Note: the PDK is modified. The flow below ran on ASAP7 with modified .lib files, in which the cells' delays, pin capacitances and power were randomly rescaled. The results are therefore not those of the original ASAP7. The other PDK files (.lef, .gds, wire RC) are unchanged.

===== config.mk =====
export PLATFORM = asap7
export DESIGN_NAME = tl_ul_client_arbiter
export DESIGN_NICKNAME = d
export VERILOG_FILES = /design/src/rtl/tl_ul_client_arbiter.sv
export SDC_FILE = /design/constraint.sdc
export NUM_CORES = 1
export LEC_CHECK = 0
export BC_NLDM_LIB_FILES = /design/modified/asap7sc7p5t_AO_RVT_FF_nldm_211120.lib /design/modified/asap7sc7p5t_INVBUF_RVT_FF_nldm_220122.lib /design/modified/asap7sc7p5t_OA_RVT_FF_nldm_211120.lib /design/modified/asap7sc7p5t_SIMPLE_RVT_FF_nldm_211120.lib /design/modified/asap7sc7p5t_SEQ_RVT_FF_nldm_220123.lib
export BUFFER_PORTS_ARGS = -buffer_cell BUFx2_ASAP7_75t_R
export CAP_MARGIN = 20
export CORE_AREA = 1.2 1.2 11.9 12.1
export CORNER = BC
export CTS_BUF_LIST = BUFx8_ASAP7_75t_R
export CTS_CLUSTER_SIZE = 16
export DETAILED_ROUTE_END_ITERATION = 12
export DIE_AREA = 0 0 13.1 13.3
export GPL_TIMING_DRIVEN = 0
export PLACE_DENSITY = 0.76
export SYNTH_ARGS = -nofsm -noshare
export SYNTH_HDL_FRONTEND = slang
export SYNTH_SLANG_ARGS = --single-unit

===== constraint.sdc =====
# times in ps, capacitances in fF
create_clock -name clock -period 190 [get_ports clock]
set_clock_uncertainty 15 [all_clocks]
set_input_delay 0 -clock clock [delete_from_list [all_inputs] [get_ports clock]]
set_output_delay 0 -clock clock [all_outputs]
set_load 5 [all_outputs]

===== src/rtl/tl_ul_client_arbiter.sv =====
// Two-client TL-UL arbiter sharing one manager port. The A channel passes through combinationally with round-robin grant and a source-ID extended by the client bit.
// D responses are routed back by that bit. Backpressure passes straight through on both channels, and an outstanding limit gates each client.
module tl_ul_client_arbiter #(
  parameter int ADDR_W  = 32,
  parameter int DATA_W  = 32,
  parameter int SRC_W   = 2,
  parameter int MAX_OUT = 4
) (
  input  logic                clock,
  input  logic                reset_n,
  input  logic                c0_a_valid,
  output logic                c0_a_ready,
  input  logic [2:0]          c0_a_opcode,
  input  logic [2:0]          c0_a_size,
  input  logic [SRC_W-1:0]    c0_a_source,
  input  logic [ADDR_W-1:0]   c0_a_address,
  input  logic [DATA_W/8-1:0] c0_a_mask,
  input  logic [DATA_W-1:0]   c0_a_data,
  output logic                c0_d_valid,
  input  logic                c0_d_ready,
  output logic [2:0]          c0_d_opcode,
  output logic [2:0]          c0_d_size,
  output logic [SRC_W-1:0]    c0_d_source,
  output logic                c0_d_denied,
  output logic [DATA_W-1:0]   c0_d_data,
  input  logic                c1_a_valid,
  output logic                c1_a_ready,
  input  logic [2:0]          c1_a_opcode,
  input  logic [2:0]          c1_a_size,
  input  logic [SRC_W-1:0]    c1_a_source,
  input  logic [ADDR_W-1:0]   c1_a_address,
  input  logic [DATA_W/8-1:0] c1_a_mask,
  input  logic [DATA_W-1:0]   c1_a_data,
  output logic                c1_d_valid,
  input  logic                c1_d_ready,
  output logic [2:0]          c1_d_opcode,
  output logic [2:0]          c1_d_size,
  output logic [SRC_W-1:0]    c1_d_source,
  output logic                c1_d_denied,
  output logic [DATA_W-1:0]   c1_d_data,
  output logic                m_a_valid,
  input  logic                m_a_ready,
  output logic [2:0]          m_a_opcode,
  output logic [2:0]          m_a_size,
  output logic [SRC_W:0]      m_a_source,
  output logic [ADDR_W-1:0]   m_a_address,
  output logic [DATA_W/8-1:0] m_a_mask,
  output logic [DATA_W-1:0]   m_a_data,
  input  logic                m_d_valid,
  output logic                m_d_ready,
  input  logic [2:0]          m_d_opcode,
  input  logic [2:0]          m_d_size,
  input  logic [SRC_W:0]      m_d_source,
  input  logic                m_d_denied,
  input  logic [DATA_W-1:0]   m_d_data,
  output logic [3:0]          c0_outstanding,
  output logic [3:0]          c1_outstanding,
  output logic                protocol_err
);

  localparam logic [3:0] MAX_CNT = 4'(MAX_OUT);

  logic [3:0] cnt0, cnt1;
  logic       prio, lock, lock_idx;
  logic       elig0, elig1, grant, grant_vld, a_fire;
  logic       d_idx, d_fire, inc0, inc1, dec0, dec1;

  assign elig0 = c0_a_valid && (cnt0 < MAX_CNT);
  assign elig1 = c1_a_valid && (cnt1 < MAX_CNT);

  // A stalled request keeps its grant so valid never drops mid-handshake.
  always_comb begin
    grant = 1'b0;
    if (lock)
      grant = lock_idx;
    else if (elig0 && elig1)
      grant = prio;
    else if (elig1)
      grant = 1'b1;
  end

  assign grant_vld  = reset_n && (grant ? elig1 : elig0);
  assign a_fire     = grant_vld && m_a_ready;
  assign m_a_valid  = grant_vld;
  assign c0_a_ready = grant_vld && !grant && m_a_ready;
  assign c1_a_ready = grant_vld && grant && m_a_ready;

  assign m_a_opcode  = grant ? c1_a_opcode  : c0_a_opcode;
  assign m_a_size    = grant ? c1_a_size    : c0_a_size;
  assign m_a_source  = {grant, (grant ? c1_a_source : c0_a_source)};
  assign m_a_address = grant ? c1_a_address : c0_a_address;
  assign m_a_mask    = grant ? c1_a_mask    : c0_a_mask;
  assign m_a_data    = grant ? c1_a_data    : c0_a_data;

  assign d_idx      = m_d_source[SRC_W];
  assign c0_d_valid = reset_n && m_d_valid && !d_idx;
  assign c1_d_valid = reset_n && m_d_valid && d_idx;
  assign m_d_ready  = reset_n && (d_idx ? c1_d_ready : c0_d_ready);
  assign d_fire     = m_d_valid && m_d_ready;

  assign c0_d_opcode = m_d_opcode;
  assign c0_d_size   = m_d_size;
  assign c0_d_source = m_d_source[SRC_W-1:0];
  assign c0_d_denied = m_d_denied;
  assign c0_d_data   = m_d_data;
  assign c1_d_opcode = m_d_opcode;
  assign c1_d_size   = m_d_size;
  assign c1_d_source = m_d_source[SRC_W-1:0];
  assign c1_d_denied = m_d_denied;
  assign c1_d_data   = m_d_data;

  assign inc0 = a_fire && !grant;
  assign inc1 = a_fire && grant;
  assign dec0 = d_fire && !d_idx;
  assign dec1 = d_fire && d_idx;

  // A response against an empty count is an error and must not underflow.
  function automatic logic [3:0] next_cnt(input logic [3:0] cnt, input logic inc, input logic dec);
    logic [3:0] sum;
    sum = cnt + {3'b000, inc};
    if (dec && (cnt != 4'd0))
      sum = sum - 4'd1;
    return sum;
  endfunction

  always_ff @(posedge clock or negedge reset_n) begin
    if (!reset_n) begin
      cnt0         <= 4'd0;
      cnt1         <= 4'd0;
      prio         <= 1'b0;
      lock         <= 1'b0;
      lock_idx     <= 1'b0;
      protocol_err <= 1'b0;
    end else begin
      cnt0     <= next_cnt(cnt0, inc0, dec0);
      cnt1     <= next_cnt(cnt1, inc1, dec1);
      lock     <= grant_vld && !m_a_ready;
      lock_idx <= grant;
      if (a_fire)
        prio <= ~grant;
      if ((dec0 && cnt0 == 4'd0) || (dec1 && cnt1 == 4'd0))
        protocol_err <= 1'b1;
    end
  end

  assign c0_outstanding = cnt0;
  assign c1_outstanding = cnt1;

endmodule

===== asap7_excerpts/config.mk =====
# Some lines of asap7/config.mk
# The design's config.mk overrides what is set with ?=.
export DONT_USE_CELLS          = *x1p*_ASAP7* *xp*_ASAP7*
export DONT_USE_CELLS          += SDF* ICG*
export PLACE_DENSITY ?= 0.60
export MIN_ROUTING_LAYER       ?= M2
export MIN_CLK_ROUTING_LAYER   ?= M4
export MAX_ROUTING_LAYER       ?= M7

===== asap7_excerpts/tech.lef =====
# Some lines of asap7/lef/asap7_tech_1x_201209.lef
LAYER M2
  TYPE ROUTING ;
  DIRECTION HORIZONTAL ;
  WIDTH 0.018 ;
  PITCH 0.045 0.036 ;
END M2
LAYER M3
  TYPE ROUTING ;
  DIRECTION VERTICAL ;
  PITCH 0.036 ;
  WIDTH 0.018 ;
END M3
LAYER M4
  TYPE ROUTING ;
  DIRECTION HORIZONTAL ;
  PITCH 0.048 ;
  WIDTH 0.024 ;
END M4
LAYER M5
  TYPE ROUTING ;
  DIRECTION VERTICAL ;
  PITCH 0.048 ;
  WIDTH 0.024 ;
END M5
LAYER M6
  TYPE ROUTING ;
  DIRECTION HORIZONTAL ;
  PITCH 0.064 ;
  WIDTH 0.032 ;
END M6
LAYER M7
  TYPE ROUTING ;
  DIRECTION VERTICAL ;
  PITCH 0.064 ;
  WIDTH 0.032 ;
  TYPE ROUTING ;
  DIRECTION VERTICAL ;
END M7
# Some lines of asap7/lef/asap7sc7p5t_28_R_1x_220121a.lef
SITE asap7sc7p5t
  CLASS CORE ;
  SIZE 0.054 BY 0.270 ;
END asap7sc7p5t

===== asap7_excerpts/setRC.tcl =====
# Some lines of asap7/setRC.tcl
# Resistance in kohm and capacitance in fF, per um of wire. Final timing uses extracted values instead.
set_layer_rc -layer M2 -resistance 4.62311E-02 -capacitance 1.84542E-01
set_layer_rc -layer M3 -resistance 3.63251E-02 -capacitance 1.53955E-01
set_layer_rc -layer M4 -resistance 2.03083E-02 -capacitance 1.89434E-01
set_layer_rc -layer M5 -resistance 1.93005E-02 -capacitance 1.71593E-01
set_layer_rc -layer M6 -resistance 1.18619E-02 -capacitance 1.76146E-01
set_layer_rc -layer M7 -resistance 1.25311E-02 -capacitance 1.47030E-01
set_wire_rc -signal -resistance 3.23151E-02 -capacitance 1.73323E-01
set_wire_rc -clock -resistance 5.13971E-02 -capacitance 1.44549E-01

===== asap7_excerpts/modified/cells.lib =====
/* modified .lib (not the original values) */
/* Excerpt of the modified library that the flow read. Cells: for some kinds of gate, the type with
   the most total area after synthesis (run 1). Some cells of the worst setup path after layout (run
   1) are included. Some of that path's arcs have their delay table, with only the index points near
   the path's slews and loads. Of an arc's conditions, only those that set its delay on the path are
   kept. The other tables are samples, cut to their first index points. All files have the units and
   conditions of the first. Other cells, attributes and tables are omitted. */
/* /design/modified/asap7sc7p5t_AO_RVT_FF_nldm_211120.lib (modified) */
library (asap7sc7p5t_AO_RVT_FF_nldm_211120) {
  delay_model : table_lookup;
  capacitive_load_unit (1,ff);
  leakage_power_unit : "1pW";
  time_unit : "1ps";
  voltage_unit : "1V";
  nom_voltage : 0.77;
  lu_table_template (delay_template_7x7_x1) {
    variable_1 : input_net_transition;
    variable_2 : total_output_net_capacitance;
  }
  power_lut_template (power_template_7x7_x1) {
    variable_1 : input_transition_time;
    variable_2 : total_output_net_capacitance;
  }
  cell (AO21x1_ASAP7_75t_R) {
    area : 0.08748;
    leakage_power () {
      value : 191.915;
    }
    pin (Y) {
      direction : output;
      function : "(A1 * A2) + (B)";
      timing () {
        related_pin : "B";
        timing_sense : positive_unate;
        timing_type : combinational;
        when : "(!A1 * A2)";
        cell_fall (delay_template_7x7_x1) {
          index_1 ("5, 10");
          index_2 ("0.72, 1.44");
          values ( \
            "16.1848, 18.5424", \
            "17.3888, 19.7482" \
          );
        }
      }
      internal_power () {
        related_pin : "B";
        when : "(!A1 * !A2)";
        rise_power (power_template_7x7_x1) {
          index_1 ("5, 10, 20");
          index_2 ("0.72, 1.44");
          values ( \
            "0.145739, 0.152595", \
            "0.138741, 0.144383", \
            "0.134644, 0.139758" \
          );
        }
      }
    }
    pin (A1) {
      direction : input;
      capacitance : 0.533207;
      rise_capacitance : 0.533207;
      fall_capacitance : 0.525973;
    }
    pin (A2) {
      direction : input;
      capacitance : 0.545389;
      rise_capacitance : 0.545389;
      fall_capacitance : 0.545241;
    }
    pin (B) {
      direction : input;
      capacitance : 0.545638;
      rise_capacitance : 0.539063;
      fall_capacitance : 0.545638;
    }
  }
}
/* /design/modified/asap7sc7p5t_INVBUF_RVT_FF_nldm_220122.lib (modified) */
library (asap7sc7p5t_INVBUF_RVT_FF_nldm_211120) {
  lu_table_template (delay_template_7x7_x1) {
    variable_1 : input_net_transition;
    variable_2 : total_output_net_capacitance;
  }
  power_lut_template (power_template_7x7_x1) {
    variable_1 : input_transition_time;
    variable_2 : total_output_net_capacitance;
  }
  cell (BUFx2_ASAP7_75t_R) {
    area : 0.0729;
    leakage_power () {
      value : 171.348;
    }
    pin (Y) {
      direction : output;
      function : "A";
      timing () {
        related_pin : "A";
        timing_sense : positive_unate;
        timing_type : combinational;
        cell_fall (delay_template_7x7_x1) {
          index_1 ("5, 10");
          index_2 ("2.88, 5.76, 11.52");
          values ( \
            "10.9238, 13.5947, 18.4541", \
            "12.0716, 14.7219, 19.5798" \
          );
        }
      }
      internal_power () {
        related_pin : "A";
        rise_power (power_template_7x7_x1) {
          index_1 ("5, 10, 20");
          index_2 ("1.44, 2.88");
          values ( \
            "0.270368, 0.282707", \
            "0.262276, 0.273019", \
            "0.255404, 0.26291" \
          );
        }
      }
    }
    pin (A) {
      direction : input;
      capacitance : 0.582812;
      rise_capacitance : 0.582812;
      fall_capacitance : 0.582473;
    }
  }
  cell (INVx1_ASAP7_75t_R) {
    area : 0.04374;
    leakage_power () {
      value : 55.1214;
    }
    pin (Y) {
      direction : output;
      function : "!A";
      timing () {
        related_pin : "A";
        timing_sense : negative_unate;
        timing_type : combinational;
        cell_rise (delay_template_7x7_x1) {
          index_1 ("5, 10, 20");
          index_2 ("0.72, 1.44");
          values ( \
            "4.94214, 6.82132", \
            "6.34855, 8.42151", \
            "8.33889, 11.0924" \
          );
        }
      }
    }
    pin (A) {
      direction : input;
      capacitance : 0.587996;
      rise_capacitance : 0.587963;
      fall_capacitance : 0.587996;
    }
  }
}
/* /design/modified/asap7sc7p5t_OA_RVT_FF_nldm_211120.lib (modified) */
library (asap7sc7p5t_OA_RVT_FF_nldm_211120) {
  lu_table_template (delay_template_7x7_x1) {
    variable_1 : input_net_transition;
    variable_2 : total_output_net_capacitance;
  }
  cell (OA21x2_ASAP7_75t_R) {
    area : 0.10206;
    leakage_power () {
      value : 284.143;
    }
    pin (Y) {
      direction : output;
      function : "(A1 * B) + (A2 * B)";
    }
    pin (A1) {
      direction : input;
      capacitance : 0.612173;
      rise_capacitance : 0.604019;
      fall_capacitance : 0.612173;
    }
    pin (A2) {
      direction : input;
      capacitance : 0.642005;
      rise_capacitance : 0.642005;
      fall_capacitance : 0.641937;
    }
    pin (B) {
      direction : input;
      capacitance : 0.629958;
      rise_capacitance : 0.629958;
      fall_capacitance : 0.622959;
    }
  }
  cell (OA31x2_ASAP7_75t_R) {
    area : 0.2187;
    pin (Y) {
      direction : output;
      function : "(A1 * B1) + (A2 * B1) + (A3 * B1)";
      timing () {
        related_pin : "B1";
        timing_sense : positive_unate;
        timing_type : combinational;
        when : "(A1 * !A2 * !A3)";
        cell_fall (delay_template_7x7_x1) {
          index_1 ("5, 10, 20");
          index_2 ("2.88, 5.76");
          values ( \
            "16.8286, 20.4176", \
            "18.1699, 21.7613", \
            "20.7385, 24.3293" \
          );
        }
      }
    }
    pin (A1) {
      direction : input;
      capacitance : 0.96709;
      rise_capacitance : 0.949144;
      fall_capacitance : 0.96709;
    }
    pin (A2) {
      direction : input;
      capacitance : 0.971354;
      rise_capacitance : 0.955601;
      fall_capacitance : 0.971354;
    }
    pin (A3) {
      direction : input;
      capacitance : 1.1471;
      rise_capacitance : 1.1471;
      fall_capacitance : 1.14553;
    }
    pin (B1) {
      direction : input;
      capacitance : 0.550602;
      rise_capacitance : 0.550602;
      fall_capacitance : 0.543154;
    }
  }
}
/* /design/modified/asap7sc7p5t_SIMPLE_RVT_FF_nldm_211120.lib (modified) */
library (asap7sc7p5t_SIMPLE_RVT_FF_nldm_250407) {
  lu_table_template (delay_template_7x7) {
    variable_1 : input_net_transition;
    variable_2 : total_output_net_capacitance;
  }
  power_lut_template (power_template_7x7) {
    variable_1 : input_transition_time;
    variable_2 : total_output_net_capacitance;
  }
  cell (AND2x2_ASAP7_75t_R) {
    area : 0.08748;
    cell_leakage_power : 194.66;
    leakage_power () {
      value : 194.66;
    }
    pin (Y) {
      direction : output;
      function : "(A * B)";
      timing () {
        related_pin : "B";
        timing_sense : positive_unate;
        timing_type : combinational;
        cell_fall (delay_template_7x7) {
          index_1 ("5, 10, 20");
          index_2 ("1.44, 2.88, 5.76");
          values ( \
            "11.84, 13.7467, 16.994", \
            "13.2358, 15.1427, 18.393", \
            "15.9542, 17.848, 21.1126" \
          );
        }
      }
      internal_power () {
        related_pin : "B";
        rise_power (power_template_7x7) {
          index_1 ("5, 10, 20");
          index_2 ("1.44, 2.88");
          values ( \
            "0.733392, 0.757883", \
            "0.722302, 0.743709", \
            "0.708346, 0.721587" \
          );
        }
      }
    }
    pin (A) {
      direction : input;
      capacitance : 0.492008;
      rise_capacitance : 0.492008;
      fall_capacitance : 0.482185;
    }
    pin (B) {
      direction : input;
      capacitance : 0.502;
      rise_capacitance : 0.501241;
      fall_capacitance : 0.502;
    }
  }
  cell (NAND2x1_ASAP7_75t_R) {
    area : 0.08748;
    cell_leakage_power : 99.311;
    leakage_power () {
      value : 99.311;
    }
    pin (Y) {
      direction : output;
      function : "(!A) + (!B)";
      timing () {
        related_pin : "A";
        timing_sense : negative_unate;
        timing_type : combinational;
        cell_rise (delay_template_7x7) {
          index_1 ("5, 10, 20");
          index_2 ("0.72, 1.44, 2.88");
          values ( \
            "7.36719, 9.26934, 12.9668", \
            "8.92428, 10.8378, 14.5605", \
            "11.6796, 13.9564, 17.8258" \
          );
        }
      }
    }
    pin (A) {
      direction : input;
      capacitance : 1.06819;
      rise_capacitance : 1.06819;
      fall_capacitance : 1.03486;
    }
    pin (B) {
      direction : input;
      capacitance : 1.06974;
      rise_capacitance : 1.06815;
      fall_capacitance : 1.06974;
    }
  }
  cell (NOR2x1_ASAP7_75t_R) {
    area : 0.08748;
    cell_leakage_power : 75.6903;
    leakage_power () {
      value : 75.6903;
    }
    pin (Y) {
      direction : output;
      function : "(!A * !B)";
      timing () {
        related_pin : "A";
        timing_sense : negative_unate;
        timing_type : combinational;
        cell_rise (delay_template_7x7) {
          index_1 ("5, 10, 20");
          index_2 ("0.72, 1.44");
          values ( \
            "4.8051, 6.14292", \
            "5.6682, 7.04872", \
            "6.78015, 8.42611" \
          );
        }
      }
    }
    pin (A) {
      direction : input;
      capacitance : 0.947813;
      rise_capacitance : 0.915893;
      fall_capacitance : 0.947813;
    }
    pin (B) {
      direction : input;
      capacitance : 0.960645;
      rise_capacitance : 0.960645;
      fall_capacitance : 0.95894;
    }
  }
  cell (OR2x2_ASAP7_75t_R) {
    area : 0.08748;
    pin (Y) {
      direction : output;
      function : "(A) + (B)";
      timing () {
        related_pin : "A";
        timing_sense : positive_unate;
        timing_type : combinational;
        cell_fall (delay_template_7x7) {
          index_1 ("20, 40, 80");
          index_2 ("1.44, 2.88, 5.76");
          values ( \
            "18.8385, 21.1473, 24.9977", \
            "22.072, 24.4577, 28.4132", \
            "26.732, 29.2459, 33.3381" \
          );
        }
      }
    }
    pin (A) {
      direction : input;
      capacitance : 0.585601;
      rise_capacitance : 0.572741;
      fall_capacitance : 0.585601;
    }
    pin (B) {
      direction : input;
      capacitance : 0.583483;
      rise_capacitance : 0.583483;
      fall_capacitance : 0.5829;
    }
  }
  cell (OR3x1_ASAP7_75t_R) {
    area : 0.08748;
    cell_leakage_power : 105.57;
    leakage_power () {
      value : 105.57;
    }
    pin (Y) {
      direction : output;
      function : "(A) + (B) + (C)";
    }
    pin (A) {
      direction : input;
      capacitance : 0.666769;
      rise_capacitance : 0.666769;
      fall_capacitance : 0.665516;
    }
    pin (B) {
      direction : input;
      capacitance : 0.625451;
      rise_capacitance : 0.613489;
      fall_capacitance : 0.625451;
    }
    pin (C) {
      direction : input;
      capacitance : 0.659193;
      rise_capacitance : 0.645826;
      fall_capacitance : 0.659193;
    }
  }
  cell (TIEHIx1_ASAP7_75t_R) {
    area : 0.04374;
    cell_leakage_power : 1.34051;
    leakage_power () {
      value : 1.34051;
    }
    pin (H) {
      direction : output;
      function : "1";
    }
  }
  cell (XNOR2x1_ASAP7_75t_R) {
    area : 0.17496;
    cell_leakage_power : 289.033;
    leakage_power () {
      value : 289.033;
    }
    pin (Y) {
      direction : output;
      function : "(A * B) + (!A * !B)";
      timing () {
        related_pin : "A";
        timing_sense : non_unate;
        timing_type : combinational;
        cell_rise (delay_template_7x7) {
          index_1 ("5, 10, 20");
          index_2 ("0.72, 1.44");
          values ( \
            "8.30301, 10.5216", \
            "10.0593, 12.2361", \
            "12.8325, 15.531" \
          );
        }
      }
    }
    pin (A) {
      direction : input;
      capacitance : 1.74847;
      rise_capacitance : 1.70204;
      fall_capacitance : 1.74847;
    }
    pin (B) {
      direction : input;
      capacitance : 1.76721;
      rise_capacitance : 1.75235;
      fall_capacitance : 1.76721;
    }
  }
}
/* /design/modified/asap7sc7p5t_SEQ_RVT_FF_nldm_220123.lib (modified) */
library (asap7sc7p5t_SEQ_RVT_FF_nldm_220123) {
  lu_table_template (delay_template_7x7) {
    variable_1 : input_net_transition;
    variable_2 : total_output_net_capacitance;
  }
  cell (DFFASRHQNx1_ASAP7_75t_R) {
    area : 0.37908;
    leakage_power () {
      value : 470.957;
    }
    pin (QN) {
      direction : output;
      function : "IQN";
      timing () {
        related_pin : "CLK";
        timing_sense : non_unate;
        timing_type : rising_edge;
        cell_fall (delay_template_7x7) {
          index_1 ("5, 10");
          index_2 ("0.72, 1.44, 2.88, 5.76");
          values ( \
            "31.4093, 34.779, 40.2107, 48.4953", \
            "32.727, 36.101, 41.5333, 49.8154" \
          );
        }
      }
    }
    pin (CLK) {
      direction : input;
      capacitance : 0.4629;
      rise_capacitance : 0.4629;
      fall_capacitance : 0.462721;
    }
    pin (D) {
      direction : input;
      capacitance : 0.573555;
      rise_capacitance : 0.573555;
      fall_capacitance : 0.57087;
    }
    pin (RESETN) {
      direction : input;
      capacitance : 0.738676;
      rise_capacitance : 0.738676;
      fall_capacitance : 0.736279;
    }
    pin (SETN) {
      direction : input;
      capacitance : 1.0713;
      rise_capacitance : 1.06914;
      fall_capacitance : 1.0713;
    }
    ff (IQN,IQNN) {
      clear : "!SETN";
      clocked_on : "CLK";
      next_state : "!D";
      preset : "!RESETN";
    }
  }
}

Results with the modified .lib:
Use of the excerpt's cells after synthesis (run 1):

Cells by type
* AO21x1: number 84, area 7.348 µm²
* BUFx2: number 100, area 7.290 µm²
* AND2x2: number 81, area 7.086 µm²
* DFFASRHQNx1: number 12, area 4.549 µm²
* INVx1: number 14, area 0.612 µm²
* XNOR2x1: number 3, area 0.525 µm²
* NAND2x1: number 5, area 0.437 µm²
* NOR2x1: number 5, area 0.437 µm²
* OA21x2: number 3, area 0.306 µm²
* OR3x1: number 3, area 0.262 µm²
* OA31x2: number 1, area 0.219 µm²
* OR2x2: number 1, area 0.087 µm²
* TIEHIx1: number 1, area 0.044 µm²
* types not in the excerpt (16): number 36, area 4.330 µm²
* total: number 349, area 33.534 µm²

Slew, load and delay along the final worst setup path (run 1):

With extracted wires. A load is pins plus wire; the timer also models wire resistance, so a delay can differ from the table's value at that load.

* kind: flip-flop to output port
* clock arrival at the launching flip-flop: 22.1 ps

Arc by arc
* DFFASRHQNx1: arc CLK->QN, edge in and out rise->fall, wire delay to the input 0.0 ps, slew at the input 6.3 ps, fanout 3, load 2.21 fF, cell delay 38.0 ps, arrival at the output 60.1 ps
* OR2x2: arc A->Y, edge in and out fall->fall, wire delay to the input 0.2 ps, slew at the input 20.5 ps, fanout 2, load 1.41 fF, cell delay 18.8 ps, arrival at the output 79.1 ps
* OA31x2: arc B1->Y, edge in and out fall->fall, wire delay to the input 0.2 ps, slew at the input 7.6 ps, fanout 4, load 5.46 fF, cell delay 20.1 ps, arrival at the output 99.3 ps
* BUFx3: arc A->Y, edge in and out fall->fall, wire delay to the input 0.8 ps, slew at the input 16.5 ps, fanout 4, load 4.90 fF, cell delay 13.3 ps, arrival at the output 113.4 ps
* BUFx3: arc A->Y, edge in and out fall->fall, wire delay to the input 0.6 ps, slew at the input 8.8 ps, fanout 10, load 6.26 fF, cell delay 11.9 ps, arrival at the output 126.0 ps
* AND2x2: arc B->Y, edge in and out fall->fall, wire delay to the input 1.6 ps, slew at the input 11.4 ps, fanout 1, load 0.69 fF, cell delay 12.6 ps, arrival at the output 140.2 ps
* AO21x1: arc B->Y, edge in and out fall->fall, wire delay to the input 0.1 ps, slew at the input 4.6 ps, fanout 1, load 0.72 fF, cell delay 16.1 ps, arrival at the output 156.3 ps
* BUFx2: arc A->Y, edge in and out fall->fall, wire delay to the input 0.1 ps, slew at the input 7.7 ps, fanout 1, load 5.32 fF, cell delay 13.5 ps, arrival at the output 169.9 ps

* arrival: 170.4 ps
* required time: 175.0 ps
* path slack: 4.6 ps

Results with the modified .lib:
==> impl_metrics.ini, run 1 <==
[status]
status = finished clean

[timing]
rsz0062_at_grt = yes
max_freq_mhz = 5390
min_period_over_period = 0.976
worst_pin_slew_ps = 32.7
finalHoldViolCount = 0
setup_viol = 0
fin_ws_ps = 4.60
fin_setup_tns_ps = 0
period_needed_ps = 185
slew_violations = 0
relSlewSlack = 0.898
holdWs_ps = 0.539

[cts]
cts.clk_slew.worst_paths_ps = 6
cts_root_buf = BUFx8
cts_made_buffers = 3
tritoncts = built
cts_buffer_depth = 2
htree_levels = 1
clk_latency_ps = 22
cts_sinks = 12

[worst_setup_path]
cp_common_cell = BUFx3
cpMaxStageDelayCell = DFFASRHQNx1
crit_type = reg -> out
critPathRequiredTime_ps = 175
startpoint = lock$_DFF_PN0_
cp_cell_sequence = OR2x2 -> OA31x2 -> BUFx3 -> BUFx3 -> AND2x2 -> AO21x1 -> BUFx2
end_kind = output port
crit_path_max_incr_delay_ps = 38
crit_arrival_ps = 170
start_kind = register
worst_r2r_startpoint = c0_outstanding[1]$_DFF_PN0_
cp_max_fo = 10

[global_routing]
grt_usage = 0.115
grt_remaining_overflow = 0
grt_max_degree = 13
grt_pass1_vias = 4538
grt_pass1_wl_um = 2510

[synthesis]
ys_seq_elements = 12
synthFlopType = DFFASRHQNx1
synth_top_area_cell = AO21x1
ys_seq_area_frac = 0.136
netlist_area_um2 = 33.5
syn_area_per_cell_um2 = 0.0961
ys_warn_count = 1
syn_inst = 349
async_flop_share = 1.00
ys_top_cells_by_area = AO21x1, BUFx2, AND2x2, DFFASRHQNx1, AND3x1
netlist-cell-type-count = 29
synth_top_cell_area_share = 0.219

[floorplanning]
dieWidth_um = 13.1
ios = 376
coreArea_um2 = 112
die_h_um = 13.3
die-area_um2 = 174
floorplan.initialDensity = 0.299
rows = 39

[routing]
detail_route.vias_per_cell = 5.84
dr_total_vias = 4669
drtIter0Drc = 42
first_pass_iters = 4
wl_per_cell_um = 2.25
drc = 0
drtAntennaViolNets = 0
routed_wl_um = 1800

[placed_design]
post-place-ws_ps = -5.90
io_buffers = 334
routabilityCongestion = 0.598
dp_hpwl_um = 1630

[run]
cap_violations = 0

[final_layout]
fill_cells = 592
layout_common_cells = BUFx2, AO21x1, AND2x2
antenna_cells = 0
area_growth_pct = 91.0
drive_gt1_frac = 0.780
layout_commonest_cell = BUFx2
final_util = 0.572
nets = 925

[pwr]
ir_drop_mv = 6.47
p_per_area_nw_per_um2 = 17700
p_total_mw = 1.14
p_leak_nw = 87.0

[hold_path]
holdCritPathClass = in -> async
synth_stat cells, drive strengths merged (2+ instances only):
cell / instances
DFFASRHQN: 12
AND2: 81
OA21: 3
AND4: 8
AND3: 8
INV: 15
OR4: 2
AOI21: 5
AO21: 84
NOR2: 6
OR3: 4
BUF: 103
NAND2: 5
XNOR2: 6
cell type report:
class | instances | area [um^2] | area share
well taps | 78 | 2.27 | 0.0355
repair buffers | 358 | 26.6 | 0.416
multi-input cells | 218 | 20.6 | 0.322
flip-flops and latches | 12 | 4.55 | 0.0710
clock buffers | 4 | 0.700 | 0.0109
tie cells | 12 | 0.525 | 0.00819
inverters | 15 | 0.685 | 0.0107
plain buffers | 103 | 8.08 | 0.126
final timing paths:
kind | endpoint | slack, ps | cells after the start
min in group clock | c1_outstanding[3]$_DFF_PN0_ | 3 | 4
worst min register to register | prio$_DFFE_PN0P_ | 23 | 1
max in group asynchronous | c1_outstanding[1]$_DFF_PN0_ | 148 | 6
worst max-delay path | m_a_address[9] | 5 | 7
worst max register to register | c0_outstanding[1]$_DFF_PN0_ | 6 | 5
worst min-delay path | c0_outstanding[1]$_DFF_PN0_ | 0.5 | 6
kinds of logic (layout without fill, tap and decap cells):
kind of cell / count (synthesis) / after routing / share of synthesized area
and+or+nand+nor: 116 / 116 / 0.317
xor gates and xnor gates: 6 / 6 / 0.0300
buffers and inverters: 118 / 480 / 0.249
AOI/OAI and AO/OA: 96 / 96 / 0.268
DFF: 12 / 12 / 0.136
other: 1 / 12 / 0.00130
registers in the layout (all words and copies together) (netlist names):
signal	flops
lock	1
lock_idx	1
prio	1
protocol_err	1
c0_outstanding	4
c1_outstanding	4
metal layers:
| layer | GRT usage | up-vias | wire, um |
|---|---|---|---|
| M2 | 0.191 | 2114 | 455 |
| M5 | 0.0625 | 2 | 199 |
| M6 | 0 | 0 | 0 |
| M3 | 0.201 | 549 | 692 |
| M4 | 0.122 | 215 | 451 |
| M1 | - | 1789 | - |
| M7 | 0 | - | 0 |
worst max-delay path, delay by kind of cell (launching register included):
kind / cells / cell delay, ps
compound gates: 2 / 36
flops: 1 / 38
simple gates: 2 / 31
buf+inv: 3 / 39
stage by stage:
stage / std cells / cell area (um^2)
after detailed placement: 772 / 60.6
after floorplan: 360 / 34.0
final: 800 / 64.0
after CTS: 795 / 63.0
after global placement: 772 / 60.6
after global routing: 800 / 64.0
power breakdown:
group	total (mW)	switching, mW	internal (mW)
clock	0.148	0.0342	0.114
sequential	0.205	0.0300	0.175
combinational	0.784	0.351	0.432
total	1.14	0.416	0.721
timing repair:
item / 4_1_cts / 5_1_grt
hold buffers: 12 / 0
setup buffers: 7 / 5
endpoints found under the hold margin: 17 / 0
pin swaps: 2 / 4
resized for setup: 9 / 33
cloned: 0 / 0
setup endpoints to repair: 77 / 69
(Power assumes the default switching activity.)
==> run 2: changes to the inputs <==
--- a/config.mk
+++ b/config.mk
@@ -8,14 +8,13 @@
 export BC_NLDM_LIB_FILES = /design/modified/asap7sc7p5t_AO_RVT_FF_nldm_211120.lib /design/modified/asap7sc7p5t_INVBUF_RVT_FF_nldm_220122.lib /design/modified/asap7sc7p5t_OA_RVT_FF_nldm_211120.lib /design/modified/asap7sc7p5t_SIMPLE_RVT_FF_nldm_211120.lib /design/modified/asap7sc7p5t_SEQ_RVT_FF_nldm_220123.lib
 export BUFFER_PORTS_ARGS = -buffer_cell BUFx2_ASAP7_75t_R
 export CAP_MARGIN = 20
-export CORE_AREA = 1.2 1.2 11.9 12.1
+export CORE_AREA = 1.2 1.2 11.7 11.9
 export CORNER = BC
-export CTS_BUF_LIST = BUFx8_ASAP7_75t_R
 export CTS_CLUSTER_SIZE = 16
 export DETAILED_ROUTE_END_ITERATION = 12
-export DIE_AREA = 0 0 13.1 13.3
+export DIE_AREA = 0 0 12.9 13.1
 export GPL_TIMING_DRIVEN = 0
-export PLACE_DENSITY = 0.76
+export PLACE_DENSITY = 0.78
 export SYNTH_ARGS = -nofsm -noshare
 export SYNTH_HDL_FRONTEND = slang
 export SYNTH_SLANG_ARGS = --single-unit
Results with the modified .lib:
==> run 2 against run 1 <==
  * The run now ends with hold timing unresolved
  * Maximum frequency increased by 0.60%
  * Critical path depth is 1 higher
  * Largest cell class unchanged
  * Register-to-register slack about the same
  * First-iteration DRC count decreased by 29%
  * Worst hold slack worse by 0.66 ps
  * Power shrank 4.3%
  * Critical path type unchanged
  * Count of clock-buffer cells in the layout stayed put
  * Sequential share of layout area decreased by 0.083 points
  * Clock power decreased by 41%
  * Final cell count unchanged
  * Non-clock buffer count stayed put
==> impl_metrics.ini, run 2 (synthesized netlist as in run 1, its figures left out) <==
[pwr]
p_leak_nw = 90.1
ir_drop_mv = 4.54
p_total_mw = 1.09
p_per_area_nw_per_um2 = 16800

[worst_setup_path]
critPathRequiredTime_ps = 175
crit_path_max_incr_delay_ps = 37
cp_cell_sequence = BUFx6f -> NAND3x2 -> OA31x2 -> BUFx6f -> BUFx4f -> AND2x2 -> AO21x1 -> BUFx3
crit_type = reg -> out
cpMaxStageDelayCell = DFFASRHQNx1
end_kind = output port
cp_max_fo = 10
start_kind = register
cp_common_cell = BUFx6f
r2r_setup_slack_ps = 7
crit_arrival_ps = 169

[placed_design]
io_buffers = 334
routabilityCongestion = 0.617
dpl.cell_count = 772
dp_hpwl_um = 1590

[global_routing]
grt_max_degree = 13
grt_pass1_vias = 4608
gr-max-usage-layer = M3
grt_use_m3 = 0.205
grt_usage = 0.114
grt_pass1_wl_um = 2400
grt_remaining_overflow = 0
grtUsagem4 = 0.112
use_m2 = 0.200

[cts]
cts_made_buffers = 3
cts_root_buf = BUFx2
cts_sinks = 12
clk_latency_ps = 21
tritoncts = built
htree_levels = 1
cts.clk_slew.worst_paths_ps = 12
cts_buffer_depth = 2

[status]
violations = hold timing
status = finished with violations

[routing]
routed-wl-m3_um = 662
drtIter0Drc = 30
detail_route.vias_per_cell = 5.90
routed_wl_um = 1740
dr_total_vias = 4721
wl_per_cell_um = 2.17
drtAntennaViolNets = 0
drc = 0
wl_m2_um = 479
wl_m4_um = 410
first_pass_iters = 4

[timing]
finalHoldViolCount = 3
worst_pin_slew_ps = 30.6
holdWs_ps = -0.123
max_freq_mhz = 5430
relSlewSlack = 0.905
min_period_over_period = 0.970
slew_violations = 0
setup_viol = 0
period_needed_ps = 184
rsz0062_at_grt = yes

[final_layout]
drive_gt1_frac = 0.780
nets = 925
antenna_cells = 0
area_growth_pct = 93.3
layout_common_cells = BUFx2, AO21x1, AND2x2
instances_no_fill = 800
layout_commonest_cell = BUFx2

[floorplanning]
dieWidth_um = 12.9
ios = 376
floorplan.initialDensity = 0.306
die-area_um2 = 169
die_h_um = 13.1
coreArea_um2 = 110
rows = 39

[run]
cap_violations = 0

[hold_path]
holdCritPathClass = in -> async
[run 2: final cells by class]
class	count	area, um^2
tie	12	0.525
clock buffer	4	0.394
sequential	12	4.55
tap	78	2.27
fill	611	44.9
multi-input combinational	218	20.6
timing repair buffer	358	27.3
inverter	15	0.685
buffer	103	8.49
[run 2: path summary, 6_finish.rpt]
check | from | endpoint | cells past startpoint
setup / recovery | c1_outstanding[3]$_DFF_PN0_ | m_a_data[11] | 8
hold / removal | reset_n | c0_outstanding[0]$_DFF_PN0_ | 6
setup reg to reg | c0_outstanding[2]$_DFF_PN0_ | c0_outstanding[1]$_DFF_PN0_ | 6
hold reg to reg | prio$_DFFE_PN0P_ | prio$_DFFE_PN0P_ | 1
max in group asynchronous | reset_n | protocol_err$_DFFE_PN0P_ | 6
min in group clock | c0_d_ready | protocol_err$_DFFE_PN0P_ | 4
[run 2: critical path, delay by kind of cell, from the launching register on]
kind | cells | cell delay (ps)
flip-flops | 1 | 37
AO/OA/AOI/OAI | 2 | 35
buffers and inverters | 4 | 47
AND/OR/NAND/NOR | 2 | 25
[run 2: timing repair]
| action | CTS | global route |
|---|---|---|
| setup buffers | 7 | 6 |
| hold buffers | 11 | 0 |
| pin swaps | 2 | 6 |
| endpoints found under the hold margin | 16 | 0 |
| resized for setup | 9 | 93 |
| setup endpoints to repair | 77 | 72 |
[run 2: where the power goes]
group,switching [mW],leakage (nW),internal [mW]
Clock,0.0328,0.557,0.0538
Combinational,0.353,86.1,0.445
Sequential,0.0294,3.51,0.173
[run 2: stage by stage]
step	utilization	area (um^2)	TNS, ps	worst slack (ps)
2_1_floorplan	-	34.0	0	13.1
3_3_place_gp	0.553	60.6	-18.6	-2.26
3_5_place_dp	0.553	60.6	-54.8	-3.55
4_1_cts	0.570	62.6	0	0.693
5_1_grt	0.591	64.8	-28.3	-1.85
6_report	0.591	64.8	0	5.70
[run 2: per-layer routing]
metal  vias to the layer above  share of wire
M6                           4              0
M7                           -              0
M5                           4           0.10
M3                         543           0.38
M2                        2191           0.28
M1                        1789              -
M4                         190           0.24
==> run 3: changes to the inputs <==
--- a/config.mk
+++ b/config.mk
@@ -15,6 +15,7 @@
 export DIE_AREA = 0 0 12.9 13.1
 export GPL_TIMING_DRIVEN = 0
 export PLACE_DENSITY = 0.78
+export SETUP_SLACK_MARGIN = 50.0
 export SYNTH_ARGS = -nofsm -noshare
 export SYNTH_HDL_FRONTEND = slang
 export SYNTH_SLANG_ARGS = --single-unit
Results with the modified .lib:
==> run 3 against run 2 <==
  * The run now ends clean
  * Sequential power is essentially flat
  * Maximum frequency grew 1.5%
  * Non-clock buffer count grew 26
  * Clock power shrank 36%
  * Sequential share of layout area shrank 0.91 points
  * First-iteration DRC count grew 90%
  * Critical path depth shrank 1
  * Critical path type unchanged
  * Critical endpoint is now m_a_data[12]
==> impl_metrics.ini, run 3 (synthesized netlist as in run 1, its figures left out) <==
[global_routing]
grt_pass1_vias = 4731
gr-max-usage-layer = M2
grt_usage = 0.121
grtUsagem4 = 0.109
use_m2 = 0.221
grt_use_m3 = 0.217
grt_max_degree = 13
grt_remaining_overflow = 0
grt_pass1_wl_um = 2570

[floorplanning]
dieWidth_um = 12.9
coreArea_um2 = 110
rows = 39
die-area_um2 = 169
ios = 376
floorplan.initialDensity = 0.306
die_h_um = 13.1

[pwr]
p_total_mw = 1.18
ir_drop_mv = 5.05
p_per_area_nw_per_um2 = 15800
p_leak_nw = 119

[routing]
first_pass_iters = 3
dr_total_vias = 4918
drc = 0
detail_route.vias_per_cell = 5.96
drtAntennaViolNets = 0
routed_wl_um = 1900
drtIter0Drc = 57
wl_per_cell_um = 2.30

[timing]
max_freq_mhz = 5510
relSlewSlack = 0.895
fin_ws_ps = 8.42
worst_pin_slew_ps = 33.5
rsz0062_at_grt = yes
fin_setup_tns_ps = 0
setup_viol = 0
holdWs_ps = 1.42
min_period_over_period = 0.956
finalHoldViolCount = 0
period_needed_ps = 182
slew_violations = 0

[final_layout]
layout_common_cells = BUFx2, AO21x2, BUFx6f
drive_gt1_frac = 0.894
area_growth_pct = 122
nets = 951
fill_cells = 555
final_cell_area_um2 = 74.5
antenna_cells = 0
layout_commonest_cell = BUFx2
instances_no_fill = 825
final_util = 0.678

[cts]
cts_sinks = 12
cts_made_buffers = 3
cts.clk_slew.worst_paths_ps = 11
cts_root_buf = BUFx2
tritoncts = built
htree_levels = 1
cts_buffer_depth = 2
clk_latency_ps = 20

[worst_setup_path]
critPathRequiredTime_ps = 175
crit_arrival_ps = 167
end_kind = output port
cp_max_fo = 10
start_kind = register
crit_type = reg -> out

[run]
cap_violations = 0

[placed_design]
routabilityCongestion = 0.589
dp_hpwl_um = 1600
io_buffers = 334
dpl-instance-area_um2 = 63.4
dpl.cell_count = 772
post-place-ws_ps = 4.05

[status]
status = finished clean

[hold_path]
holdCritPathClass = in -> reg
==> run 3: cell types whose count changed in the layout (fill, tap and decap cells not counted), sizes merged <==
cell	previous run	this run
BUF	465	490
==> run 3: timing repair <==
action,CTS,global route
gates resized for setup,131,59
gates cloned,2,4
hold buffers,11,0
endpoints found under the setup margin,91,90
setup buffers,28,5
endpoints found under the hold margin,15,0
pin swaps,15,12
==> run 3: worst max-delay path: stages, from the launching register on <==
cell	delay, ps
DFFASRHQNx1	36
OR2x2	19
OA31x2	23
BUFx6f	13
BUFx6f	10
AND2x2	12
AO21x2	20
BUFx6f	10
==> run 3: path summary, 6_finish.rpt <==
check	slack (ps)	endpoint	cells after the start	startpoint
max	8	m_a_data[12]	7	lock$_DFF_PN0_
min	1	protocol_err$_DFFE_PN0P_	4	c0_d_ready
max reg2reg	11	c0_outstanding[1]$_DFF_PN0_	7	c0_outstanding[2]$_DFF_PN0_
min reg2reg	27	c1_outstanding[1]$_DFF_PN0_	1	c1_outstanding[1]$_DFF_PN0_
max in group asynchronous	147	c1_outstanding[0]$_DFF_PN0_	6	reset_n
min in group asynchronous	2	c0_outstanding[3]$_DFF_PN0_	6	reset_n
==> run 3: metal layers <==
metal	wire, um	vias to the layer above
M1	-	1842
M2	536	2287
M3	741	567
M4	418	222
M5	205	0
M6	0	0
M7	0	-
==> run 3: area by class of cell <==
| type | count | area, um^2 | share of cell area |
|---|---|---|---|
| buffer | 103 | 9.42 | 0.126 |
| clock buffer | 3 | 0.219 | 0.00294 |
| inverter | 15 | 0.700 | 0.00940 |
| multi-input combinational | 218 | 23.4 | 0.315 |
| sequential | 12 | 4.55 | 0.0611 |
| tap | 78 | 2.27 | 0.0305 |
| tie | 12 | 0.525 | 0.00705 |
| timing repair buffer | 384 | 33.3 | 0.448 |
==> run 3: where the power goes <==
part	leakage (nW)	switching, mW	internal, mW
logic	115	0.382	0.541
registers	3.51	0.0273	0.173
clock network	0.257	0.0298	0.0258
total	119	0.439	0.741
